$ cat config.mk
export PLATFORM = asap7
export DESIGN_NAME = mfcc_frame_scheduler_flat
export DESIGN_NICKNAME = d
export VERILOG_FILES = /design/src/rtl/mfcc_frame_scheduler_if.sv /design/src/rtl/mfcc_frame_scheduler.sv /design/src/flat_wrapper.sv
export SDC_FILE = /design/constraint.sdc
export NUM_CORES = 1
export LEC_CHECK = 0
export BUFFER_PORTS_ARGS = -buffer_cell BUFx2_ASAP7_75t_R
export CAP_MARGIN = 10
export CORE_ASPECT_RATIO = 2
export CORE_MARGIN = 1
export CORE_UTILIZATION = 52
export CORNER = BC
export CTS_CLUSTER_SIZE = 8
export DETAILED_ROUTE_END_ITERATION = 6
export PLACE_DENSITY_LB_ADDON = 0.08
export SETUP_SLACK_MARGIN = 10.0
export SLEW_MARGIN = 40
export SYNTH_ARGS = -nofsm -noshare
export SYNTH_HDL_FRONTEND = slang
export SYNTH_SLANG_ARGS = --single-unit
$ cat constraint.sdc
# times in ps, capacitances in fF
create_clock -name clk -period 250 [get_ports clk]
set_clock_uncertainty 15 [all_clocks]
set_input_delay 50 -clock clk [delete_from_list [all_inputs] [get_ports clk]]
set_output_delay 50 -clock clk [all_outputs]
set_load 5 [all_outputs]
$ cat src/rtl/mfcc_frame_scheduler_if.sv
// Sample-in, sample-RAM write and windowing-stage read handshake bundle.
// master = frame scheduler, slave = audio source / RAM / windowing stage.
interface mfcc_frame_scheduler_if #(parameter int ADDR_W = 9);
  logic               sample_valid_i;
  logic signed [15:0] sample_i;
  logic               sample_ready_o;
  logic               wr_en_o;
  logic [ADDR_W-1:0]  wr_addr_o;
  logic [15:0]        wr_data_o;
  logic               start_o;
  logic               valid_to_read_o;
  logic               rd_en_i;
  logic [ADDR_W-1:0]  rd_addr_o;
  logic               done_i;

  modport master (
    input  sample_valid_i, sample_i, rd_en_i, done_i,
    output sample_ready_o, wr_en_o, wr_addr_o, wr_data_o,
           start_o, valid_to_read_o, rd_addr_o
  );

  modport slave (
    output sample_valid_i, sample_i, rd_en_i, done_i,
    input  sample_ready_o, wr_en_o, wr_addr_o, wr_data_o,
           start_o, valid_to_read_o, rd_addr_o
  );
endinterface

$ cat src/rtl/mfcc_frame_scheduler.sv
// Circular sample-buffer pointer keeper and window-pass sequencer for the
// MFCC Hamming stage: launches one FRAME_LEN read pass every HOP_LEN samples.
module mfcc_frame_scheduler #(
  parameter int FRAME_LEN = 306,
  parameter int HOP_LEN   = 128,
  parameter int BUF_DEPTH = 512,
  parameter int ADDR_W    = 9
) (
  input  logic                  clk,
  input  logic                  rst_n,
  input  logic                  enable_i,
  input  logic                  flush_i,
  mfcc_frame_scheduler_if.master bus,
  output logic                  busy_o,
  output logic                  overrun_o,
  output logic [15:0]           frame_count_o
);
  localparam int FILL_W = ADDR_W + 1;
  localparam int OFF_W  = $clog2(FRAME_LEN + 1);

  typedef enum logic [1:0] {IDLE, START, STREAM, WAIT_DONE} state_t;

  state_t            state;
  logic [ADDR_W-1:0] wr_ptr;
  logic [ADDR_W-1:0] frame_base;
  logic [FILL_W-1:0] fill;
  logic [FILL_W-1:0] fill_nxt;
  logic [OFF_W-1:0]  offset;
  logic              accept;
  logic              done_evt;

  assign accept             = bus.sample_valid_i && (fill < FILL_W'(BUF_DEPTH));
  assign done_evt           = (state == WAIT_DONE) && bus.done_i;
  assign bus.sample_ready_o = (fill < FILL_W'(BUF_DEPTH));
  assign bus.rd_addr_o      = frame_base + ADDR_W'(offset);

  // A write landing in the done cycle nets +1 - HOP_LEN.
  always_comb begin
    fill_nxt = fill;
    if (accept)   fill_nxt = fill_nxt + FILL_W'(1);
    if (done_evt) fill_nxt = fill_nxt - FILL_W'(HOP_LEN);
  end

  always_ff @(posedge clk or negedge rst_n) begin
    if (!rst_n) begin
      wr_ptr        <= '0;
      fill          <= '0;
      overrun_o     <= 1'b0;
      bus.wr_en_o   <= 1'b0;
      bus.wr_addr_o <= '0;
      bus.wr_data_o <= '0;
    end else if (flush_i) begin
      wr_ptr        <= '0;
      fill          <= '0;
      overrun_o     <= 1'b0;
      bus.wr_en_o   <= 1'b0;
      bus.wr_addr_o <= '0;
      bus.wr_data_o <= '0;
    end else begin
      bus.wr_en_o <= accept;
      if (accept) begin
        bus.wr_addr_o <= wr_ptr;
        bus.wr_data_o <= bus.sample_i;
        wr_ptr        <= wr_ptr + ADDR_W'(1);
      end
      if (bus.sample_valid_i && !accept) overrun_o <= 1'b1;
      fill <= fill_nxt;
    end
  end

  always_ff @(posedge clk or negedge rst_n) begin
    if (!rst_n) begin
      state               <= IDLE;
      offset              <= '0;
      frame_base          <= '0;
      frame_count_o       <= '0;
      busy_o              <= 1'b0;
      bus.start_o         <= 1'b0;
      bus.valid_to_read_o <= 1'b0;
    end else if (flush_i) begin
      state               <= IDLE;
      offset              <= '0;
      frame_base          <= '0;
      frame_count_o       <= '0;
      busy_o              <= 1'b0;
      bus.start_o         <= 1'b0;
      bus.valid_to_read_o <= 1'b0;
    end else begin
      bus.start_o <= 1'b0;
      unique case (state)
        IDLE: if (enable_i && fill >= FILL_W'(FRAME_LEN)) begin
          state       <= START;
          bus.start_o <= 1'b1;
          busy_o      <= 1'b1;
        end
        START: begin
          offset              <= '0;
          state               <= STREAM;
          bus.valid_to_read_o <= 1'b1;
        end
        STREAM: if (bus.rd_en_i && bus.valid_to_read_o) begin
          offset <= offset + OFF_W'(1);
          if (offset == OFF_W'(FRAME_LEN - 1)) begin
            state               <= WAIT_DONE;
            bus.valid_to_read_o <= 1'b0;
          end
        end
        WAIT_DONE: if (bus.done_i) begin
          frame_base    <= frame_base + ADDR_W'(HOP_LEN);
          frame_count_o <= frame_count_o + 16'd1;
          state         <= IDLE;
          busy_o        <= 1'b0;
        end
      endcase
    end
  end
endmodule
$ cat src/flat_wrapper.sv
// flat-port wrapper written by rule: the top's interface ports become plain ports
module mfcc_frame_scheduler_flat 
#(
  parameter int FRAME_LEN = 306,
  parameter int HOP_LEN   = 128,
  parameter int BUF_DEPTH = 512,
  parameter int ADDR_W    = 9
)
  (clk, rst_n, enable_i, flush_i, busy_o, overrun_o, frame_count_o, bus_sample_valid_i, bus_sample_i, bus_rd_en_i, bus_done_i, bus_sample_ready_o, bus_wr_en_o, bus_wr_addr_o, bus_wr_data_o, bus_start_o, bus_valid_to_read_o, bus_rd_addr_o);
  mfcc_frame_scheduler_if #(.ADDR_W(ADDR_W)) bus_i ();
  input  logic clk;
  input  logic rst_n;
  input  logic enable_i;
  input  logic flush_i;
  output logic busy_o;
  output logic overrun_o;
  output logic [15:0] frame_count_o;
  input wire logic [$bits(bus_i.sample_valid_i)-1:0] bus_sample_valid_i;
  input wire logic [$bits(bus_i.sample_i)-1:0] bus_sample_i;
  input wire logic [$bits(bus_i.rd_en_i)-1:0] bus_rd_en_i;
  input wire logic [$bits(bus_i.done_i)-1:0] bus_done_i;
  output wire logic [$bits(bus_i.sample_ready_o)-1:0] bus_sample_ready_o;
  output wire logic [$bits(bus_i.wr_en_o)-1:0] bus_wr_en_o;
  output wire logic [$bits(bus_i.wr_addr_o)-1:0] bus_wr_addr_o;
  output wire logic [$bits(bus_i.wr_data_o)-1:0] bus_wr_data_o;
  output wire logic [$bits(bus_i.start_o)-1:0] bus_start_o;
  output wire logic [$bits(bus_i.valid_to_read_o)-1:0] bus_valid_to_read_o;
  output wire logic [$bits(bus_i.rd_addr_o)-1:0] bus_rd_addr_o;
  assign bus_i.sample_valid_i = bus_sample_valid_i;
  assign bus_i.sample_i = bus_sample_i;
  assign bus_i.rd_en_i = bus_rd_en_i;
  assign bus_i.done_i = bus_done_i;
  assign bus_sample_ready_o = bus_i.sample_ready_o;
  assign bus_wr_en_o = bus_i.wr_en_o;
  assign bus_wr_addr_o = bus_i.wr_addr_o;
  assign bus_wr_data_o = bus_i.wr_data_o;
  assign bus_start_o = bus_i.start_o;
  assign bus_valid_to_read_o = bus_i.valid_to_read_o;
  assign bus_rd_addr_o = bus_i.rd_addr_o;
  mfcc_frame_scheduler #(.FRAME_LEN(FRAME_LEN), .HOP_LEN(HOP_LEN), .BUF_DEPTH(BUF_DEPTH), .ADDR_W(ADDR_W)) u_core (.clk(clk), .rst_n(rst_n), .enable_i(enable_i), .flush_i(flush_i), .bus(bus_i), .busy_o(busy_o), .overrun_o(overrun_o), .frame_count_o(frame_count_o));
endmodule
### Word level (Yosys, flattened, before mapping)

Index checks and enable logic that the tools add are counted.

| word-level totals | value |
|---|---|
| register bits after elaboration | 85 |
| bits of input ports | 23 |

| operators by class | value |
|---|---|
| reductions and logical operators | 18 |
| order comparisons | 2 |
| add/subtract/negate cells | 7 |
| equality and inequality tests | 8 |
| multiplexer cells | 38 |

Operators by type and width:

| cell | count |
|---|---|
| $mux 9 | 9 |
| $mux 16 | 5 |
| $mux 10 | 3 |
| $add 9x1->9 const B | 2 |
| $pmux 9 s2 | 1 |
| $add 16x1->16 const B | 1 |
| $mux 1 | 12 |
| $add 10x1->10 const B | 1 |
| $ge 10x9->1 const B | 1 |
| $lt 10x10->1 const B | 1 |
| $mux 2 | 5 |
| $sub 10x8->10 const B | 1 |
| $add 9x8->9 const B | 1 |
| $add 9x9->9 | 1 |
| $eq 9x9->1 const B | 1 |
| $ne 3x2->1 const B | 3 |
| $pmux 2 s4 | 1 |
| $reduce_bool 2->1 | 4 |
| $reduce_and 3->1 | 2 |
| $reduce_bool 3->1 | 2 |
| $logic_and 1x1->1 | 5 |
| $eq 2x2->1 const B | 2 |
| $pmux 1 s2 | 2 |
| $reduce_and 2->1 | 2 |
| other kinds (5) | 5 |

### Depth between registers and ports, before layout

| depth | value |
|---|---|
| depth in word-level cells | 6 |
| mapped depth | 6 |

### Worst setup path after synthesis

Ideal clock, no wire load.

| timing path | value |
|---|---|
| kind | reg-to-reg |
| start point | reg u_core.frame_count_o[0] |
| end point | reg u_core.frame_count_o[12] |
| setup time | 14.6 ps |
| arrival | 186.1 ps |
| buffers on the path | 1 |
| stages on the path, launching flop included | 7 |
| setup slack | 34.4 ps |
| data required time | 220.4 ps |
| path through | DFFASRHQNx1 > OR4x1 > OR4x1 > BUFx6f > OR4x1 > XNOR2x1 > AND2x4 |

| between the ends | value |
|---|---|
| longest elaborated chain between the ends | 4 |

Ends and longest elaborated chain:

| what | line | source |
|---|---|---|
| start, declared | mfcc_frame_scheduler.sv:16 | `output logic [15:0] frame_count_o` |
| start signal, assigned | mfcc_frame_scheduler.sv:110 | `frame_count_o <= frame_count_o + 16'd1;` |
| $add 16x1->16 | mfcc_frame_scheduler.sv:110 |  |
| $mux 16 | mfcc_frame_scheduler.sv:108 | `WAIT_DONE: if (bus.done_i) begin` |
| $mux 16 | mfcc_frame_scheduler.sv:90 | `unique case (state)` |
| $mux 16 | mfcc_frame_scheduler.sv:80 | `end else if (flush_i) begin` |

Every way passes these cells. The select of a mux whose other input is x is not followed.
A chain may end at the register's enable or synchronous reset.

### Worst setup path after layout

| timing path | value |
|---|---|
| start point | reg u_core.offset[8] |
| end point | out bus_rd_addr_o[8] |

| between the ends | value |
|---|---|
| longest elaborated chain between the ends | 1 |

Ends and longest elaborated chain:

| what | line | source |
|---|---|---|
| start, declared | mfcc_frame_scheduler.sv:28 | `logic [OFF_W-1:0] offset;` |
| start signal, assigned | mfcc_frame_scheduler.sv:102 | `offset <= offset + OFF_W'(1);` |
| $add 9x9->9 | mfcc_frame_scheduler.sv:35 | `assign bus.rd_addr_o = frame_base + ADDR_W'(offset);` |
| end, declared | flat_wrapper.sv:28 | `output wire logic [$bits(bus_i.rd_addr_o)-1:0] bus_rd_addr_o;` |

Every way passes these cells.

==> results.toml <==
[placement]
detailed_place_hpwl_um = 831.9
portBuffers = 78
gp_congestion = 0.5342

[setup_path]
r2r-end = "u_core.frame_count_o[11]$_DFFE_PN0P_"
r2r.worst_path.cells = 6
r2r-start = "u_core.frame_count_o[2]$_DFFE_PN0P_"
crit_fanout = 4
crit_arrival_ps = 170
crit_path_end_kind = "output port"
r2r_slack_ps = 17
startpoint = "u_core.offset[8]$_DFFE_PN0P_"
crit_end = "bus_rd_addr_o[8]"
start_kind = "register"
cp.required_ps = 185
crit_type = "register to output port"

[cts]
h-tree-depth = 3
numCtsBuffers = 9
insertion_delay_ps = 48
root_buffer = "BUFx4"
clkTransAtPathRegs_ps = 18
cts_tree = "done"
cts_resized = 0
clk_path_buf_depth = 2
cts.sinks = 78

[global_route]
grt_pass1_vias = 4012
overflow = 0
grt_pass1_wl_um = 1829
grt_usage_pct = 8.748
grt_max_degree = 54

[sta]
rsz0062_at_grt = "false"
fmax_ghz = 4.264
worst_pin_slew_ps = 87.64
max_slew_margin_pct = 72.61
tns_ps = 0
holdWs_ps = 1.606
post-route-period-util_pct = 93.82
drv_slew = 0
setup_violations = 0
finalHoldViolations = 0
min_period_ps = 234.5

[route]
vias = 4094
wirelength_m2_um = 370
wl_per_cell_um = 1.592
ant_nets = 0
viasPerCell = 5.899
wl_m4_um = 89
wl_m3_um = 605
drc = 0
first_pass_iters = 3
wl_um = 1105
drtIter0Drc = 61

[status]
status = "complete, no violations"

[pwr]
clock_power_share_pct = 44.0
ir_worst_vdd_mv = 3.049
seqPwrFrac_pct = 40.1
power_switching_w = 0.0002440
p_leak_nw = 35.07
switching_share_pct = 32.12
p_comb_share_pct = 16.0
pwr_density_cell_nw_per_um2 = 10410
p_int_w = 0.0005156

[die]
io_pins = 79
core_um2 = 110.7
start_util_pct = 52.86
die-area_um2 = 161.5
rows = 55
die_h_um = 17.00
die_w_um = 9.499

[finish]
final_common_cell = "BUFx2"
mostFrequentLayoutCells = "80 x BUFx2, 78 x DFFASRHQNx1, 78 x TIEHIx1"
fin_nets = 602
ff_latch_area_um2 = 29.57
area_delta_synth_final_pct = 24.73
drive_above_1_share_pct = 32.53
nFillCells = 631
antenna_cells = 0
multi_input_area_um2 = 24.19
final_core_util_pct = 65.93

[run]
drv_cap = 0

[synth]
ys_warn_count = 1
ys.flop_type = "DFFASRHQNx1"
syn_area_um2 = 58.50
syn_area_per_cell_um2 = 0.1413
async_flop_share_pct = 100.0
yosys_register_bits = 78
yosys.cell_types.count = 28
ys_seq_area_share_pct = 50.55
syn_inst = 414

[hold_path]
min_from = "flush_i"
hold_class = "primary input to register"
-- final cells by class --
type,instances,area share (%)
Inverter,72,4.317
Multi-Input combinational cell,242,33.15
Clock buffer,14,2.398
Sequential cell,78,40.53
Tap cell,110,4.396
Clock inverter,2,0.1998
Tie cell,78,4.676
Timing Repair Buffer,98,10.33
-- worst min path at each step --
stage,to,slack (ps),cells past startpoint
3_3_place_gp,u_core.bus.valid_to_read_o$_DFFE_PN0P_,30,1
3_5_place_dp,u_core.bus.valid_to_read_o$_DFFE_PN0P_,30,1
4_1_cts,u_core.bus.wr_addr_o[0]$_DFFE_PN0P_,0.8,2
2_1_floorplan,u_core.bus.start_o$_DFF_PN0_,18,0
6_report,u_core.bus.wr_addr_o[0]$_DFFE_PN0P_,2,2
5_1_grt,u_core.bus.wr_addr_o[0]$_DFFE_PN0P_,0.1,2
-- cells in the mapped netlist (7+ instances only) --
master	instances	area, µm²
DFFASRHQNx1	78	29.57
OA211x2	27	3.149
OR2x2	12	1.050
BUFx2	20	1.458
OR3x1	24	2.100
NOR2x1	8	0.6998
OR4x1	12	1.225
INVx1	72	3.149
AND3x1	31	2.712
AND2x2	15	1.312
AO21x1	14	1.225
XNOR2x2	10	1.604
OA21x2	7	0.7144
NAND2x1	53	4.636
OAI21x1	7	0.8165
-- power by group through the flow --
stage | sequential [W] | combinational [W] | clock (W)
global placement | 0.000313 | 0.000116 | 0
global route | 0.000305 | 0.000127 | 0.000351
detailed placement | 0.000314 | 0.000117 | 0
floorplan | 0.000311 | 0.0000828 | 0
CTS | 0.000306 | 0.000118 | 0.000338
finish | 0.000304 | 0.000121 | 0.000334
-- per-stage QoR --
step                      worst slack, ps  area (µm²)  std cells  power (W)
after global placement              22.64       70.73        674  0.0004296
after floorplan                     34.39       61.86        491  0.0003939
final                               15.46       72.96        694  0.0007597
after global routing                10.66       72.96        694  0.0007835
after CTS                           10.42       72.70        691  0.0007611
after detailed placement            19.32       70.73        674  0.0004304
-- sequential cells by signal (all words and copies together) (netlist names) --
signal / count
u_core.wr_ptr: 9
u_core.bus.wr_data_o: 16
u_core.overrun_o: 1
u_core.bus.wr_addr_o: 9
u_core.bus.valid_to_read_o: 1
u_core.frame_base: 2
u_core.busy_o: 1
u_core.bus.start_o: 1
u_core.state: 2
u_core.offset: 9
u_core.bus.wr_en_o: 1
u_core.frame_count_o: 16
u_core.fill: 10
-- cell families (layout without fill, tap and decap cells) --
| kind of cell | Yosys count | in the layout | share of synthesized area, % |
|---|---|---|---|
| AO/OA/AOI/OAI | 61 | 61 | 11.37 |
| XOR/XNOR | 15 | 15 | 4.187 |
| adder cells (fa/ha/maj) | 1 | 1 | 0.2243 |
| buffers and inverters | 93 | 186 | 8.126 |
| flip-flops | 78 | 78 | 50.55 |
| other | 1 | 78 | 0.07478 |
| AND/OR/NAND/NOR | 165 | 165 | 25.47 |
-- critical path, cell delays in order (launching register included) --
cell and delay [ps]:
DFFASRHQNx1 52, XNOR2x2 26, XNOR2x2 24, BUFx2 19
-- routing by layer --
| layer | global-route usage [%] | vias to the layer above | share of wire (%) |
|---|---|---|---|
| M2 | 17.31 | 2268 | 33 |
| M1 | - | 1592 | - |
| M4 | 2.685 | 47 | 8.1 |
| M6 | 0 | 0 | 0 |
| M5 | 3.301 | 0 | 3.6 |
| M3 | 19.28 | 187 | 55 |
| M7 | 0 | - | 0 |
-- repair_timing --
item	CTS	global route
endpoints found under the hold margin	19	0
setup buffers	0	3
endpoints found under the setup margin	0	1
hold buffers	1	0
Power figures use the tool's default switching activity.
